### src/rtl/tape_byte_assembler.sv
// Assembles the tape bit stream into MSB-first bytes, tags the flag byte,
// tracks the XOR checksum and closes a block after a bit-gap timeout.
module tape_byte_assembler #(
  parameter int CLK_FREQ      = 27000000,
  parameter int TIMEOUT_TICKS = 54000,
  parameter int COUNT_W       = 16
) (
  input  logic               clk,
  input  logic               reset,
  input  logic               arm,
  input  logic               bit_in,
  input  logic               bit_valid,
  output logic [7:0]         byte_out,
  output logic               byte_valid,
  output logic [COUNT_W-1:0] byte_index,
  output logic               is_flag,
  output logic               busy,
  output logic               block_done,
  output logic [COUNT_W-1:0] byte_count,
  output logic               checksum_ok,
  output logic               bit_error
);

  localparam int TIMER_W = $clog2(TIMEOUT_TICKS + 1);

  typedef enum logic [1:0] {IDLE, FLAG, DATA, DONE} state_t;

  state_t               state_q, state_d;
  logic [6:0]           shift_q, shift_d;
  logic [2:0]           bitCnt_q, bitCnt_d;
  logic [7:0]           chk_q, chk_d;
  logic [TIMER_W-1:0]   timer_q, timer_d;
  logic [COUNT_W-1:0]   byteCnt_q, byteCnt_d;
  logic [7:0]           byteOut_q, byteOut_d;
  logic                 byteValid_q, byteValid_d;
  logic [COUNT_W-1:0]   byteIndex_q, byteIndex_d;
  logic                 isFlag_q, isFlag_d;
  logic                 blockDone_q, blockDone_d;
  logic [COUNT_W-1:0]   byteCount_q, byteCount_d;
  logic                 checksumOk_q, checksumOk_d;
  logic                 bitError_q, bitError_d;

  always_ff @(posedge clk or posedge reset) begin
    if (reset) begin
      state_q      <= IDLE;
      shift_q      <= '0;
      bitCnt_q     <= '0;
      chk_q        <= '0;
      timer_q      <= '0;
      byteCnt_q    <= '0;
      byteOut_q    <= '0;
      byteValid_q  <= 1'b0;
      byteIndex_q  <= '0;
      isFlag_q     <= 1'b0;
      blockDone_q  <= 1'b0;
      byteCount_q  <= '0;
      checksumOk_q <= 1'b0;
      bitError_q   <= 1'b0;
    end else begin
      state_q      <= state_d;
      shift_q      <= shift_d;
      bitCnt_q     <= bitCnt_d;
      chk_q        <= chk_d;
      timer_q      <= timer_d;
      byteCnt_q    <= byteCnt_d;
      byteOut_q    <= byteOut_d;
      byteValid_q  <= byteValid_d;
      byteIndex_q  <= byteIndex_d;
      isFlag_q     <= isFlag_d;
      blockDone_q  <= blockDone_d;
      byteCount_q  <= byteCount_d;
      checksumOk_q <= checksumOk_d;
      bitError_q   <= bitError_d;
    end
  end

  always_comb begin
    state_d      = state_q;
    shift_d      = shift_q;
    bitCnt_d     = bitCnt_q;
    chk_d        = chk_q;
    timer_d      = timer_q;
    byteCnt_d    = byteCnt_q;
    byteOut_d    = byteOut_q;
    byteValid_d  = 1'b0;
    byteIndex_d  = byteIndex_q;
    isFlag_d     = isFlag_q;
    blockDone_d  = 1'b0;
    byteCount_d  = byteCount_q;
    checksumOk_d = checksumOk_q;
    bitError_d   = bitError_q;

    if (state_q == DONE) begin
      // Report the finished block even when a new arm arrives in this cycle.
      blockDone_d  = 1'b1;
      byteCount_d  = byteCnt_q;
      checksumOk_d = (chk_q == 8'h00) && (byteCnt_q >= COUNT_W'(2));
      bitError_d   = (bitCnt_q != 3'd0);
      state_d      = IDLE;
      if (arm) begin
        state_d   = FLAG;
        shift_d   = '0;
        bitCnt_d  = '0;
        chk_d     = '0;
        timer_d   = '0;
        byteCnt_d = '0;
      end
    end else if (arm) begin
      state_d      = FLAG;
      shift_d      = '0;
      bitCnt_d     = '0;
      chk_d        = '0;
      timer_d      = '0;
      byteCnt_d    = '0;
      byteCount_d  = '0;
      checksumOk_d = 1'b0;
      bitError_d   = 1'b0;
    end else if (state_q != IDLE) begin
      if (bit_valid) begin
        shift_d  = {shift_q[5:0], bit_in};
        bitCnt_d = bitCnt_q + 3'd1;
        timer_d  = '0;
        if (bitCnt_q == 3'd7) begin
          byteOut_d   = {shift_q, bit_in};
          byteValid_d = 1'b1;
          byteIndex_d = byteCnt_q;
          isFlag_d    = (state_q == FLAG);
          chk_d       = chk_q ^ {shift_q, bit_in};
          if (byteCnt_q != '1) begin
            byteCnt_d = byteCnt_q + COUNT_W'(1);
          end
          state_d = DATA;
        end
      end else if (timer_q == TIMER_W'(TIMEOUT_TICKS - 1)) begin
        state_d = DONE;
      end else if (timer_q != TIMER_W'(TIMEOUT_TICKS)) begin
        timer_d = timer_q + TIMER_W'(1);
      end
    end
  end

  assign byte_out    = byteOut_q;
  assign byte_valid  = byteValid_q;
  assign byte_index  = byteIndex_q;
  assign is_flag     = isFlag_q;
  assign busy        = (state_q == FLAG) || (state_q == DATA);
  assign block_done  = blockDone_q;
  assign byte_count  = byteCount_q;
  assign checksum_ok = checksumOk_q;
  assign bit_error   = bitError_q;

endmodule

### config.mk
export PLATFORM = ihp-sg13g2
export DESIGN_NAME = tape_byte_assembler
export DESIGN_NICKNAME = d
export VERILOG_FILES = /design/src/rtl/tape_byte_assembler.sv
export SDC_FILE = /design/constraint.sdc
export NUM_CORES = 1
export LEC_CHECK = 0
export BUFFER_PORTS_ARGS = -buffer_cell sg13g2_buf_2
export CAP_MARGIN = 20
export CORE_MARGIN = 17
export CORE_UTILIZATION = 40
export DETAILED_ROUTE_END_ITERATION = 16
export PLACE_DENSITY = 0.66
export SLEW_MARGIN = 15
export SYNTH_ARGS = -nofsm -noshare
export SYNTH_HDL_FRONTEND = slang
export SYNTH_SLANG_ARGS = --single-unit
### constraint.sdc
create_clock -name clk -period 3.28 [get_ports clk]
set_clock_uncertainty 0.1 [all_clocks]
set_input_delay 0.656 -clock clk [delete_from_list [all_inputs] [get_ports clk]]
set_output_delay 0.656 -clock clk [all_outputs]
set_load 0.1 [all_outputs]
### ihp-sg13g2_excerpts/config.mk
# From ihp-sg13g2/config.mk (excerpt)
# A value set with ?= is a default, which the design's own settings replace.
export DONT_USE_CELLS += \
sg13g2_lgcp_1 \
sg13g2_sighold \
sg13g2_slgcp_1 \
sg13g2_dfrbp_2
export MIN_ROUTING_LAYER    ?= Metal2
export MAX_ROUTING_LAYER    ?= Metal5
### ihp-sg13g2_excerpts/tech.lef
# From ihp-sg13g2/lef/sg13g2_tech.lef (excerpt)
LAYER Metal1
  TYPE ROUTING ;
  DIRECTION HORIZONTAL ;
  PITCH 0.42 ;
  WIDTH 0.16 ;
END Metal1
LAYER Metal2
  TYPE ROUTING ;
  DIRECTION VERTICAL ;
  PITCH 0.48 ;
  WIDTH 0.20 ;
END Metal2
LAYER Metal3
  TYPE ROUTING ;
  DIRECTION HORIZONTAL ;
  PITCH 0.42 ;
  WIDTH 0.20 ;
END Metal3
LAYER Metal4
  TYPE ROUTING ;
  DIRECTION VERTICAL ;
  PITCH 0.48 ;
  WIDTH 0.20 ;
END Metal4
LAYER Metal5
  TYPE ROUTING ;
  DIRECTION HORIZONTAL ;
  PITCH 0.42 ;
  WIDTH 0.20 ;
END Metal5
# From ihp-sg13g2/lef/sg13g2_stdcell.lef (excerpt)
SITE CoreSite
  CLASS CORE ;
  SIZE 0.48 BY 3.78 ;
END CoreSite
### ihp-sg13g2_excerpts/setRC.tcl
# From ihp-sg13g2/setRC.tcl (excerpt)
# Resistance in kohm and capacitance in pF, per um of wire. Final timing uses extracted values instead.
set_layer_rc -layer Metal2 -resistance 2.53519E-03 -capacitance 1.69121E-04
set_layer_rc -layer Metal3 -resistance 1.54329E-03 -capacitance 1.82832E-04
set_layer_rc -layer Metal4 -resistance 6.31424E-04 -capacitance 1.66454E-04
set_layer_rc -layer Metal5 -resistance 6.84051E-04 -capacitance 8.57431E-05
set_wire_rc -signal -resistance 2.07259E-03 -capacitance 1.73072E-04
set_wire_rc -clock -resistance 2.48603E-03 -capacitance 1.44812E-04
### ihp-sg13g2_excerpts/cells.lib
/* Parts of the Liberty data used for synthesis and timing (excerpt, values as in the source). It
   holds, for a selection of cell families, the type with the most instances after synthesis of run
   1. Some cells of the worst setup path after layout of run 1 are included. Delay tables are given
   for some arcs of that path, cut to the rows and columns near its slews and loads. Everything else
   is left out. */
/* ihp-sg13g2/lib/sg13g2_stdcell_typ_1p20V_25C.lib */
library (sg13g2_stdcell_typ_1p20V_25C) {
  delay_model : table_lookup;
  capacitive_load_unit (1,pf);
  leakage_power_unit : "1pW";
  time_unit : "1ns";
  voltage_unit : "1V";
  nom_temperature : 25;
  nom_voltage : 1.2;
  operating_conditions (sg13g2_stdcell_typ_1p20V_25C) {
    process : 1;
    temperature : 25;
    voltage : 1.2;
  }
  lu_table_template (TIMING_DELAY_7x7ds1) {
    variable_1 : input_net_transition;
    variable_2 : total_output_net_capacitance;
  }
  cell (sg13g2_buf_1) {
    area : 7.2576;
    pin (X) {
      direction : "output";
      function : "A";
      max_capacitance : 0.3;
      timing () {
        related_pin : "A";
        timing_sense : positive_unate;
        timing_type : combinational;
        cell_rise (TIMING_DELAY_7x7ds1) {
          index_1 ("0.174, 0.3294");
          index_2 ("0.0234, 0.039, 0.0648");
          values ( \
            "0.170779, 0.214343, 0.286279", \
            "0.202704, 0.246186, 0.317797" \
          );
        }
        cell_fall (TIMING_DELAY_7x7ds1) {
          index_1 ("0.0186, 0.0966, 0.174");
          index_2 ("0.0234, 0.039, 0.0648");
          values ( \
            "0.107891, 0.142774, 0.200168", \
            "0.142136, 0.177085, 0.234525", \
            "0.163464, 0.198522, 0.256115" \
          );
        }
      }
    }
    pin (A) {
      direction : "input";
      capacitance : 0.00226339;
      rise_capacitance : 0.00229273;
      fall_capacitance : 0.00223405;
    }
  }
  cell (sg13g2_buf_2) {
    area : 9.072;
    pin (X) {
      direction : "output";
      function : "A";
      max_capacitance : 0.6;
      timing () {
        related_pin : "A";
        timing_sense : positive_unate;
        timing_type : combinational;
        cell_fall (TIMING_DELAY_7x7ds1) {
          index_1 ("0.0186, 0.0966, 0.174");
          index_2 ("0.078, 0.1296");
          values ( \
            "0.157706, 0.215185", \
            "0.195372, 0.252816", \
            "0.221283, 0.278717" \
          );
        }
      }
    }
    pin (A) {
      direction : "input";
      capacitance : 0.00261926;
      rise_capacitance : 0.002663;
      fall_capacitance : 0.00257552;
    }
  }
  cell (sg13g2_dfrbpq_1) {
    area : 48.9888;
    cell_leakage_power : 510.516;
    pin (Q) {
      direction : "output";
      function : "IQ";
      max_capacitance : 0.3;
      timing () {
        related_pin : "CLK";
        timing_sense : non_unate;
        timing_type : rising_edge;
        cell_rise (TIMING_DELAY_7x7ds1) {
          index_1 ("0.0186, 0.0966");
          index_2 ("0.001, 0.0234, 0.039");
          values ( \
            "0.156312, 0.221556, 0.264872", \
            "0.193883, 0.259702, 0.303134" \
          );
        }
      }
    }
    pin (CLK) {
      direction : "input";
      capacitance : 0.00276968;
      rise_capacitance : 0.00296935;
      fall_capacitance : 0.00253673;
    }
    pin (D) {
      direction : "input";
      capacitance : 0.00141962;
      rise_capacitance : 0.00140953;
      fall_capacitance : 0.00142972;
    }
    pin (RESET_B) {
      direction : "input";
      capacitance : 0.00508666;
      rise_capacitance : 0.00509659;
      fall_capacitance : 0.00507838;
    }
    ff (IQ,IQN) {
      clear : "RESET_B'";
      clocked_on : "CLK";
      next_state : "D";
    }
  }
  cell (sg13g2_inv_4) {
    area : 10.8864;
    pin (Y) {
      direction : "output";
      function : "!(A)";
      max_capacitance : 1.2;
      timing () {
        related_pin : "A";
        timing_sense : negative_unate;
        timing_type : combinational;
        cell_fall (TIMING_DELAY_7x7ds1) {
          index_1 ("0.0186, 0.0966, 0.174");
          index_2 ("0.001, 0.0936");
          values ( \
            "0.0162646, 0.0721143", \
            "0.0319803, 0.117677", \
            "0.0399339, 0.151627" \
          );
        }
      }
    }
    pin (A) {
      direction : "input";
      capacitance : 0.0112211;
      rise_capacitance : 0.0114223;
      fall_capacitance : 0.0110198;
    }
  }
  cell (sg13g2_nand2_1) {
    area : 7.2576;
    cell_leakage_power : 81.2456;
    pin (Y) {
      direction : "output";
      function : "!(A*B)";
      max_capacitance : 0.3;
    }
    pin (A) {
      direction : "input";
      capacitance : 0.00288593;
      rise_capacitance : 0.00292764;
      fall_capacitance : 0.00284422;
    }
    pin (B) {
      direction : "input";
      capacitance : 0.00297812;
      rise_capacitance : 0.00309603;
      fall_capacitance : 0.0028602;
    }
  }
  cell (sg13g2_nor2_1) {
    area : 7.2576;
    cell_leakage_power : 82.9235;
    pin (Y) {
      direction : "output";
      function : "!(A+B)";
      max_capacitance : 0.3;
    }
    pin (A) {
      direction : "input";
      capacitance : 0.00304068;
      rise_capacitance : 0.00301218;
      fall_capacitance : 0.00306918;
    }
    pin (B) {
      direction : "input";
      capacitance : 0.00291906;
      rise_capacitance : 0.00299277;
      fall_capacitance : 0.00284534;
    }
  }
  cell (sg13g2_xnor2_1) {
    area : 14.5152;
    pin (Y) {
      direction : "output";
      function : "!(A^B)";
      max_capacitance : 0.3;
      timing () {
        related_pin : "B";
        timing_sense : non_unate;
        timing_type : combinational;
        cell_rise (TIMING_DELAY_7x7ds1) {
          index_1 ("0.0186, 0.0966, 0.174");
          index_2 ("0.0234, 0.039");
          values ( \
            "0.18021, 0.270233", \
            "0.216223, 0.306536", \
            "0.250497, 0.341779" \
          );
        }
      }
    }
    pin (A) {
      direction : "input";
      capacitance : 0.00562179;
      rise_capacitance : 0.00565498;
      fall_capacitance : 0.0055886;
    }
    pin (B) {
      direction : "input";
      capacitance : 0.00508831;
      rise_capacitance : 0.00510961;
      fall_capacitance : 0.00506701;
    }
  }
}
# Word-level counts from Yosys, hierarchy flattened

Index checks and enable logic that the tools add are counted.

Register bits after elaboration: 97
Latch bits: 0
Memory bits (writable): 0
Memory bits (read-only): 0
Output and inout bits: 46
Memories kept: 0

Add/subtract/negate cells: 3
Multipliers: 0
Divide/modulo/power cells: 0
Order comparisons: 1
Eq/ne operators: 10
Shift-type cells: 0
Muxes and demuxes: 46
Bitwise logic cells: 3
Reductions and logical operators: 19

Operator list:

| cell                                                                    | count |
|---|---|
| 16-bit 2-to-1 mux                                                       | 14 |
| 8-bit 2-to-1 mux                                                        | 6 |
| 7-bit 2-to-1 mux                                                        | 5 |
| 16-bit by 1-bit adder with 16-bit output (second input constant)        | 2 |
| 16-bit != test (second input constant)                                  | 2 |
| 16-bit equality test (second input constant)                            | 1 |
| 16-bit by 2-bit >= comparator with 1-bit output (second input constant) | 1 |
| 3-bit 2-to-1 mux                                                        | 5 |
| 2-bit 2-to-1 mux                                                        | 6 |
| 2-bit nonzero test                                                      | 6 |
| 1-bit 2-to-1 mux                                                        | 10 |
| 5-bit AND reduction                                                     | 2 |
| 3-bit nonzero test                                                      | 3 |
| 8-bit logical NOT                                                       | 1 |
| 4-bit AND reduction                                                     | 2 |
| 8-bit bitwise XOR                                                       | 1 |
| 3-bit AND reduction                                                     | 2 |
| 2-bit equality test (second input constant)                             | 2 |
| 4-bit by 2-bit != test with 1-bit output (second input constant)        | 1 |
| 4-bit nonzero test                                                      | 1 |
| 3-bit by 1-bit adder with 3-bit output (second input constant)          | 1 |
| 3-bit equality test (second input constant)                             | 1 |
| 3-bit != test (second input constant)                                   | 1 |
| 2-bit by 1-bit equality test with 1-bit output (second input constant)  | 1 |
| other kinds (4)                                                         | 5 |

# Depth between registers and ports, before layout

Gate-level depths: netlist of run 1.

Depth in word-level cells: 7
Depth in mapped cells: 7
Gate-level depth less buffers: 6

# Least setup slack after synthesis of run 1

OpenSTA, ideal clock, no wires.

Path kind: input port to flip-flop
Start: input port bit_valid
End: register byteIndex_q[0] (netlist: byte_index[0])
Library setup time: 126 ps
Data arrival time: 1,541 ps
Required time: 3,054 ps
Path slack: 1,513 ps
Stages: 7
Path through: buf_1 -> and4_1 -> nand2_1 -> nor2_1 -> buf_4 -> buf_4 -> mux2_1

Word-level cells in the longest chain between the ends: 1

RTL lines:

| item                          | line | text |
|---|---|---|
| start, declared               | 12   | `input logic bit_valid,` |
| 5-bit AND reduction (no line) | --   |  |
| end signal, assigned          | 68   | `byteIndex_q <= byteIndex_d;` |
| end, declared                 | 36   | `logic [COUNT_W-1:0] byteIndex_q, byteIndex_d;` |

No other way between the ends.
A chain may end at the register's enable or synchronous reset.

# Worst setup path in the final report of run 1

Start: register state_q[1]
End: output port busy

Word-level cells in the longest chain between the ends: 2

RTL lines:

| item                                                                                         | line | text |
|---|---|---|
| start, declared                                                                              | 28   | `state_t state_q, state_d;` |
| start signal, assigned                                                                       | 60   | `state_q <= state_d;` |
| 2-bit by 1-bit equality test with 1-bit output / 2-bit equality test (equally long branches) | 146  | `assign busy = (state_q == FLAG) \|\| (state_q == DATA);` |
| 1-bit logical OR *                                                                           | 146  |  |
| end, declared                                                                                | 17   | `output logic busy,` |

Mark *: on every way between the ends. The rest lies on a longest branch, timed or not.

# Cells and area after synthesis of run 1, for the excerpt's cell types

Instances and area:

| library cell                  | count | area of all instances (um^2) |
|---|---|---|
| dfrbpq_1                      | 97    | 4,751.9 |
| nand2_1                       | 43    | 312.1 |
| nor2_1                        | 41    | 297.6 |
| xnor2_1                       | 18    | 261.3 |
| buf_1                         | 14    | 101.6 |
| buf_2                         | 3     | 27.2 |
| inv_4                         | 1     | 10.9 |
| types not in the excerpt (24) | 215   | 2,344.1 |
| all cells                     | 432   | 8,106.6 |

# Slew, load and delay along the final worst setup path of run 1

Loads are pin plus wire capacitance. Wire resistance can move a delay away from a plain table lookup.

Path kind: flip-flop to output port
Launch clock arrival: 0.2917 ns

Arcs:

| library cell | timing arc | edges      | input wire delay (ns) | input transition (ns) | fanout | load capacitance (pF) | cell delay (ns) |
|---|---|---|---|---|---|---|---|
| dfrbpq_1     | CLK->Q     | rise->rise | 0.0000                | 0.0285                | 7      | 0.0335                | 0.2541 |
| xnor2_1      | B->Y       | rise->rise | 0.0003                | 0.1413                | 5      | 0.0295                | 0.2712 |
| buf_1        | A->X       | rise->rise | 0.0008                | 0.2686                | 6      | 0.0327                | 0.2161 |
| inv_4        | A->Y       | rise->fall | 0.0001                | 0.1399                | 2      | 0.0112                | 0.0474 |
| buf_1        | A->X       | fall->fall | 0.0002                | 0.0329                | 8      | 0.0419                | 0.1548 |
| buf_2        | A->X       | fall->fall | 0.0012                | 0.1343                | 1      | 0.1043                | 0.2357 |

Data arrival time: 1.4756 ns
Required time: 2.5240 ns
Path slack: 1.0484 ns

==> results of run 1 <==
## cell type report
class	instances	area, um2	share of cell area, %
clock buffers	17	749	7.87
repair buffers	92	758	7.96
inverters	21	120	1.26
flip-flops and latches	97	4750	49.9
clock inverters	15	81.6	0.857
multi-input cells	294	3060	32.2
## registers in the layout, indices dropped and copies added (netlist names), 2 cells and up
register	count
shift_q	7
byteCnt_q	16
bitCnt_q	3
byte_index	16
byte_count	16
chk_q	8
timer_q	16
state_q	2
byte_out	8
## cell usage in the layout (no fill, tap or decap), types with 18 or more instances in the layout
| cell | count |
|---|---|
| nor2_1 | 41 |
| xnor2_1 | 18 |
| buf_1 | 42 |
| nand2_1 | 43 |
| mux2_1 | 30 |
| dfrbpq_1 | 97 |
| nand3_1 | 26 |
| o21ai_1 | 39 |
| inv_1 | 35 |
| buf_2 | 50 |
## logic make-up (layout without fill, tap and decap cells)
logic type / after synthesis / count (layout) / synth area share, %
simple gates: 179 / 179 / 19.7
flops: 97 / 97 / 58.6
compound gates: 63 / 63 / 7.38
buf+inv: 41 / 145 / 3.60
mux: 31 / 31 / 6.96
xor+xnor: 21 / 21 / 3.76
## power by group
group	internal [mW]	switching, mW
combinational	0.0700	0.235
sequential	1.66	0.0367
clock	0.744	0.365
## critical path: stages (launching register included)
cell and delay (ns):
dfrbpq_1 0.25, xnor2_1 0.27, buf_1 0.22, inv_4 0.05, buf_1 0.15, buf_2 0.24
## final timing paths
check | end | slack (ns) | cells after the start
min reg2reg | bit_error | 0.19 | 2
min in group asynchronous | byteCnt_q[13] | 0.61 | 2
max reg2reg | timer_q[9] | 1.32 | 8
min | bit_error | 0.19 | 2
max | busy | 1.05 | 5
max in group asynchronous | byte_count[13] | 1.80 | 5
## synthesized netlist by cell type, types with 3 or more instances
master,n,area share [%]
a21oi_1,17,1.9
a221oi_1,4,0.72
a22oi_1,3,0.40
and2_1,5,0.56
and3_1,4,0.63
and4_1,3,0.54
buf_1,14,1.3
buf_2,3,0.34
buf_4,3,0.54
dfrbpq_1,97,59
inv_1,20,1.3
mux2_1,30,6.7
nand2_1,43,3.8
nand2b_1,3,0.34
nand3_1,26,2.9
nand4_1,13,1.7
nor2_1,41,3.7
nor2b_1,6,0.67
nor3_1,12,1.3
nor4_1,14,1.9
o21ai_1,39,4.4
or3_1,4,0.63
xnor2_1,18,3.2
xor2_1,3,0.54
## layer usage
layer	wire length, um	up-vias	share of wire, %
Metal1	-	1789	-
Metal2	7580	1589	53
Metal4	312	0	2.2
Metal3	6550	56	45
Metal5	0	-	0
==> results.sh, run 1 <==
export IMPL_tns_ns=0
export IMPL_start_kind="register"
export IMPL_critPathRequiredTime_ns=2.52
export IMPL_tightest_slew_ns=0.466
export IMPL_cts_sinks=97
export IMPL_violations="fanout limit"
export IMPL_cts_tree="built"
export IMPL_wirelength_um=14400
export IMPL_metal3_usage_pct=10.7
export IMPL_ir_worst_vdd_v=0.00510
export IMPL_grt_antenna_before_repair=0
export IMPL_stdcell_area_um2=9520
export IMPL_critPathKind="reg2out"
export IMPL_arrival_ns=1.48
export IMPL_syn_avg_cell_area_um2=18.8
export IMPL_start_util_pct=40.8
export IMPL_leakage_nw=696
export IMPL_synth_seq_area_share_pct=58.6
export IMPL_syn_inst=432
export IMPL_reg2reg_from="state_q[1]"
export IMPL_yosysUniqueCellTypes=31
export IMPL_timing_hold_ws_ns=0.193
export IMPL_dr_pass1_iters=4
export IMPL_post_place_ws_ns=0.925
export IMPL_h_tree_depth=4
export IMPL_grt_pass1_wl_um=23200
export IMPL_cap_violations=0
export IMPL_fin_ws_ns=1.05
export IMPL_critPathLaunch="state_q[1]"
export IMPL_grt_usage_pct=6.43
export IMPL_place_inst=504
export IMPL_final_instance_count_excl_fill=536
export IMPL_setup_viol=0
export IMPL_cts_root_buf="buf_8"
export IMPL_gp_congestion=0.468
export IMPL_grt_use_metal4_pct=0
export IMPL_drive_above_1_share_pct=13.6
export IMPL_clockBufferDepth=2
export IMPL_wl_per_cell_um=26.9
export IMPL_cts_buffers=17
export IMPL_area_growth_pct=17.5
export IMPL_finalMaxSlewViolations=0
export IMPL_clk_latency_ns=0.30
export IMPL_cp_max_fo=8
export IMPL_slew_limit_headroom_pct=81.4
export IMPL_cts_setup_buffers=0
export IMPL_drcViolationCount=0
export IMPL_die_y_um=176
export IMPL_rows=37
export IMPL_ant_nets=0
export IMPL_port_buffers=50
export IMPL_outcome="complete, but fails checks"
export IMPL_fin_crit_ns=2.23
export IMPL_synth_area_um2=8110
export IMPL_drv_fanout=1
export IMPL_synth_seq_cells=97
export IMPL_vias=3434
export IMPL_postPlaceCellArea_um2=8690
export IMPL_layout_nets=528
export IMPL_post_cts_resized=0
export IMPL_grt_pass1_vias=3574
export IMPL_clk_pin_slew_worst_paths_ns=0.03
export IMPL_rsz0062_at_grt="false"
export IMPL_end_kind="output pin"
export IMPL_fin_util_pct=47.9
export IMPL_p_total_mw=3.11
export IMPL_grt_busiest_layer="Metal2"
export IMPL_grt_max_degree=17
export IMPL_max_freq_mhz=448
export IMPL_core_um2=19900
export IMPL_ys_flop_type="dfrbpq_1"
export IMPL_gr_usage_metal2_pct=15.6
export IMPL_ios=51
export IMPL_power_density_nw_per_um2=327
export IMPL_fin_crit_sh_pct=68.0
export IMPL_synthesis_nets=437
export IMPL_nFillCells=1146
export IMPL_dp_hpwl_um=10700
export IMPL_nWellTaps=0
export IMPL_finalHoldViolCount=0
export IMPL_hold_start="bit_error"
export IMPL_synth_warnings=1
export IMPL_die_area_um2=31100
export IMPL_hp_class="reg2reg"
export IMPL_initialDrtViolationCount=137
export IMPL_grt_overflow_total=0
export IMPL_diodes=0
export IMPL_die_width_um=176
export IMPL_vias_per_cell=6.41
export IMPL_hold_buffers=0
Power figures use the tool's default switching activity.
==> inputs of run 2 (changes only) <==
--- a/config.mk
+++ b/config.mk
@@ -10,7 +10,7 @@
 export CORE_MARGIN = 17
 export CORE_UTILIZATION = 40
 export DETAILED_ROUTE_END_ITERATION = 16
-export PLACE_DENSITY = 0.66
+export PLACE_DENSITY = 0.68
 export SLEW_MARGIN = 15
 export SYNTH_ARGS = -nofsm -noshare
 export SYNTH_HDL_FRONTEND = slang
==> constraint.sdc (replaced) <==
create_clock -name clk -period 1.9 [get_ports clk]
set_clock_uncertainty 0.1 [all_clocks]
set_input_delay 0.38 -clock clk [delete_from_list [all_inputs] [get_ports clk]]
set_output_delay 0.38 -clock clk [all_outputs]
set_load 0.1 [all_outputs]
==> results.sh, run 2 (synthesized netlist as in run 1, its figures left out) <==
export IMPL_outcome="complete, but fails checks"
export IMPL_violations="fanout limit"
export IMPL_ant_nets=0
export IMPL_stdcell_area_um2=9600
export IMPL_nWellTaps=0
export IMPL_ir_worst_vdd_v=0.0127
export IMPL_crit_family="buffers and inverters"
export IMPL_critPathRequiredTime_ns=1.42
export IMPL_gp_congestion=0.475
export IMPL_fin_ws_ns=0.123
export IMPL_cp_max_fo=7
export IMPL_max_freq_mhz=563
export IMPL_diodes=0
export IMPL_finalMaxSlewViolations=0
export IMPL_power_switching_share_pct=20.5
export IMPL_power_frac_clock_pct=35.5
export IMPL_seqCellArea_um2=4750
export IMPL_grt_usage_pct=6.29
export IMPL_p_sw_mw=1.11
export IMPL_die_area_um2=31100
export IMPL_postPlaceCellArea_um2=8770
export IMPL_final_instance_count_excl_fill=546
export IMPL_post_place_ws_ns=0.154
export IMPL_h_tree_depth=4
export IMPL_cts_sinks=97
export IMPL_multi_input_area_um2=3060
export IMPL_wl_per_cell_um=26.3
export IMPL_grt_overflow_total=0
export IMPL_slowest_stage="xnor2_1"
export IMPL_rsz0062_at_grt="false"
export IMPL_dp_hpwl_um=10700
export IMPL_grt_antenna_before_repair=0
export IMPL_hold_start="bit_in"
export IMPL_port_buffers=50
export IMPL_grt_pass1_wl_um=22600
export IMPL_cts_setup_buffers=0
export IMPL_critPathKind="reg2out"
export IMPL_hold_buffers=0
export IMPL_power_density_nw_per_um2=562
export IMPL_tightest_slew_ns=0.391
export IMPL_initialDrtViolationCount=162
export IMPL_leakage_nw=693
export IMPL_drcViolationCount=0
export IMPL_start_kind="register"
export IMPL_dr_pass1_iters=4
export IMPL_final_cell_mix="dfrbpq_1, buf_2, buf_1"
export IMPL_vias=3491
export IMPL_cts_tree="built"
export IMPL_grt_max_degree=17
export IMPL_area_growth_pct=18.4
export IMPL_path_buf_inv=3
export IMPL_clk_latency_ns=0.30
export IMPL_arrival_ns=1.30
export IMPL_fin_crit_sh_pct=93.5
export IMPL_tns_ns=0
export IMPL_hold_depth=3
export IMPL_fin_crit_ns=1.78
export IMPL_seq_power_share_pct=54.5
export IMPL_reg2reg_from="state_q[1]"
export IMPL_finalHoldViolCount=0
export IMPL_place_inst=514
export IMPL_ios=51
export IMPL_fin_util_pct=48.3
export IMPL_timing_hold_ws_ns=0.192
export IMPL_core_um2=19900
export IMPL_layout_nets=538
export IMPL_p_total_mw=5.40
export IMPL_grt_pass1_vias=3481
export IMPL_cts_root_buf="buf_8"
export IMPL_reg2reg_to="byte_out[2]"
export IMPL_die_y_um=176
export IMPL_final_common_cell="dfrbpq_1"
export IMPL_drv_fanout=1
export IMPL_die_width_um=176
export IMPL_path_cells="xnor2_1 -> inv_4 -> buf_1 -> buf_2"
export IMPL_comb_power_share_pct=10.1
export IMPL_clockBufferDepth=2
export IMPL_path_depth=4
export IMPL_start_util_pct=40.8
export IMPL_nFillCells=1144
export IMPL_wirelength_um=14400
export IMPL_drive_above_1_share_pct=13.9
export IMPL_setup_viol=0
export IMPL_hp_class="in2reg"
export IMPL_critPathMaxStageDelay_ns=0.30
export IMPL_slew_limit_headroom_pct=84.4
export IMPL_r2r_worst_path_cells=6
export IMPL_rows=37
export IMPL_clk_pin_slew_worst_paths_ns=0.03
export IMPL_cellInternalPower_mw=4.29
export IMPL_post_cts_resized=0
export IMPL_r2r_slack_ns=0.29
export IMPL_end_kind="output pin"
export IMPL_vias_per_cell=6.39
export IMPL_hold_path_end="shift_q[0]"
export IMPL_cap_violations=0
export IMPL_cts_buffers=17
-- run 2: layout make-up --
cell class | instances | share of cell area (%)
repair buffers | 102 | 8.69
flip-flops and latches | 97 | 49.5
multi-input cells | 294 | 31.9
clock inverters | 15 | 0.850
inverters | 21 | 1.27
clock buffers | 17 | 7.80
-- run 2: worst register-to-register path, stage delays in order (launching register included) --
cell and delay (ns):
dfrbpq_1 0.25, xnor2_1 0.24, inv_4 0.07, nand2_1 0.10, nor2_1 0.29, buf_1 0.25, mux2_1 0.20
-- run 2: how the worst max path moves through the flow --
stage                    start          end  slack, ns
floorplan                reset  bitCnt_q[0]       0.36
global placement     bit_valid  byte_out[4]       0.20
detailed placement   bit_valid  byte_out[4]       0.15
CTS                 state_q[1]         busy       0.12
global route        state_q[1]         busy       0.04
finish              state_q[1]         busy       0.12
-- run 2: layer usage --
layer	vias up	wire length (um)	GRT usage [%]
Metal4	0	184	0
Metal3	47	6520	10.2
Metal1	1813	-	-
Metal2	1631	7680	15.5
Metal5	-	0	0
-- run 2: power by group through the flow --
stage,Sequential (mW),Clock [mW],Combinational [mW]
finish,2.94,1.91,0.543
global route,2.95,2.02,0.593
CTS,2.94,1.94,0.542
detailed placement,2.96,0,0.536
global placement,2.96,0,0.525
floorplan,3.00,0,0.321
==> inputs of run 3 (changes only) <==
--- a/config.mk
+++ b/config.mk
@@ -11,6 +11,7 @@
 export CORE_UTILIZATION = 40
 export DETAILED_ROUTE_END_ITERATION = 16
 export PLACE_DENSITY = 0.68
+export RECOVER_POWER = 100
 export SLEW_MARGIN = 15
 export SYNTH_ARGS = -nofsm -noshare
 export SYNTH_HDL_FRONTEND = slang
==> results.sh, run 3 (synthesized netlist as in run 1, its figures left out) <==
export IMPL_outcome="complete, but fails checks"
export IMPL_violations="fanout limit"
export IMPL_cts_buffers=17
export IMPL_timing_hold_ws_ns=0.192
export IMPL_clk_latency_ns=0.30
export IMPL_grt_max_degree=17
export IMPL_drt_metal2_wl_um=7580
export IMPL_vias_per_cell=6.39
export IMPL_hold_start="bit_in"
export IMPL_hold_buffers=0
export IMPL_drv_fanout=1
export IMPL_hold_path_end="shift_q[0]"
export IMPL_port_buffers=50
export IMPL_cap_violations=0
export IMPL_diodes=0
export IMPL_post_cts_resized=0
export IMPL_wl_per_cell_um=26.2
export IMPL_hold_depth=3
export IMPL_vias=3487
export IMPL_cts_root_buf="buf_8"
export IMPL_grt_usage_pct=6.29
export IMPL_fin_crit_sh_pct=92.6
export IMPL_layout_nets=538
export IMPL_tns_ns=0
export IMPL_hp_class="in2reg"
export IMPL_max_freq_mhz=568
export IMPL_power_density_nw_per_um2=566
export IMPL_path_cells="xnor2_1 -> inv_4 -> buf_1 -> buf_2"
export IMPL_rows=37
export IMPL_reg2reg_from="state_q[1]"
export IMPL_post_place_ws_ns=0.154
export IMPL_arrival_ns=1.28
export IMPL_initialDrtViolationCount=146
export IMPL_cp_max_fo=7
export IMPL_die_width_um=176
export IMPL_end_kind="output pin"
export IMPL_rsz0062_at_grt="false"
export IMPL_setup_viol=0
export IMPL_grt_antenna_before_repair=0
export IMPL_grt_pass1_wl_um=22600
export IMPL_cts_setup_buffers=0
export IMPL_r2r_worst_path_cells=6
export IMPL_wl_metal3_um=6450
export IMPL_slowest_stage="xnor2_1"
export IMPL_dr_pass1_iters=4
export IMPL_area_growth_pct=17.3
export IMPL_final_common_cell="dfrbpq_1"
export IMPL_reg2reg_to="byte_index[7]"
export IMPL_core_um2=19900
export IMPL_finalMaxSlewViolations=0
export IMPL_drcViolationCount=0
export IMPL_final_cell_mix="dfrbpq_1, buf_1, nand2_1"
export IMPL_grt_overflow_total=0
export IMPL_dp_hpwl_um=10700
export IMPL_ios=51
export IMPL_critPathMaxStageDelay_ns=0.29
export IMPL_r2r_slack_ns=0.28
export IMPL_die_area_um2=31100
export IMPL_clockBufferDepth=2
export IMPL_leakage_nw=693
export IMPL_nWellTaps=0
export IMPL_ant_nets=0
export IMPL_grt_pass1_vias=3481
export IMPL_drive_above_1_share_pct=5.13
export IMPL_start_kind="register"
export IMPL_clk_pin_slew_worst_paths_ns=0.03
export IMPL_fin_ws_ns=0.140
export IMPL_h_tree_depth=4
export IMPL_tightest_slew_ns=0.439
export IMPL_cts_tree="built"
export IMPL_critPathRequiredTime_ns=1.42
export IMPL_final_instance_count_excl_fill=546
export IMPL_p_total_mw=5.39
export IMPL_gp_congestion=0.475
export IMPL_ir_worst_vdd_v=0.0127
export IMPL_slew_limit_headroom_pct=82.5
export IMPL_wirelength_um=14300
export IMPL_start_util_pct=40.8
export IMPL_critPathKind="reg2out"
export IMPL_cts_sinks=97
export IMPL_fin_crit_ns=1.76
export IMPL_place_inst=514
export IMPL_die_y_um=176
export IMPL_finalHoldViolCount=0
export IMPL_route_metal4_wl_um=286
## run 3: cell count changes in the layout (fill, tap and decap cells not counted)
cell / change
nor2_1: +1
inv_2: -1
buf_2: -46
buf_1: +46
inv_1: +1
nor2_2: -1
## run 3: layout make-up
class	count	area, um2
clock inverters	15	81.6
fillers	1156	10400
multi-input cells	294	3060
inverters	21	120
flip-flops and latches	97	4750
clock buffers	17	749
repair buffers	102	751
## run 3: stage by stage
| stage | area [um2] | utilization (%) |
|---|---|---|
| final | 9510 | 47.9 |
| after global routing | 9510 | 47.9 |
| after CTS | 9600 | 48.3 |
| after detailed placement | 8770 | 44.1 |
| after global placement | 8770 | 44.1 |
| after floorplan | 8110 | - |
## run 3: worst max-delay path by stage
stage                from           to  slack [ns]
3_5_place_dp    bit_valid  byte_out[4]        0.15
5_1_grt        state_q[1]         busy        0.06
6_report       state_q[1]         busy        0.14
3_3_place_gp    bit_valid  byte_out[4]        0.20
4_1_cts        state_q[1]         busy        0.12
2_1_floorplan       reset  bitCnt_q[0]        0.36
## run 3: worst max-delay path: cells and delay by family, from the launching register on
family	cells	cell delay, ns
xor gates and xnor gates	1	0.29
DFF	1	0.25
buffers and inverters	3	0.45
## run 3: metal layers
metal / share of wire, % / global-route usage (%)
Metal3: 45 / 10.2
Metal4: 2.0 / 0
Metal5: 0 / 0
Metal2: 53 / 15.5
## run 3: report_power, final
part	switching, mW	internal (mW)	total (mW)
clock	0.629	1.28	1.91
combinational	0.407	0.127	0.534
sequential	0.0669	2.87	2.94
total	1.10	4.28	5.39
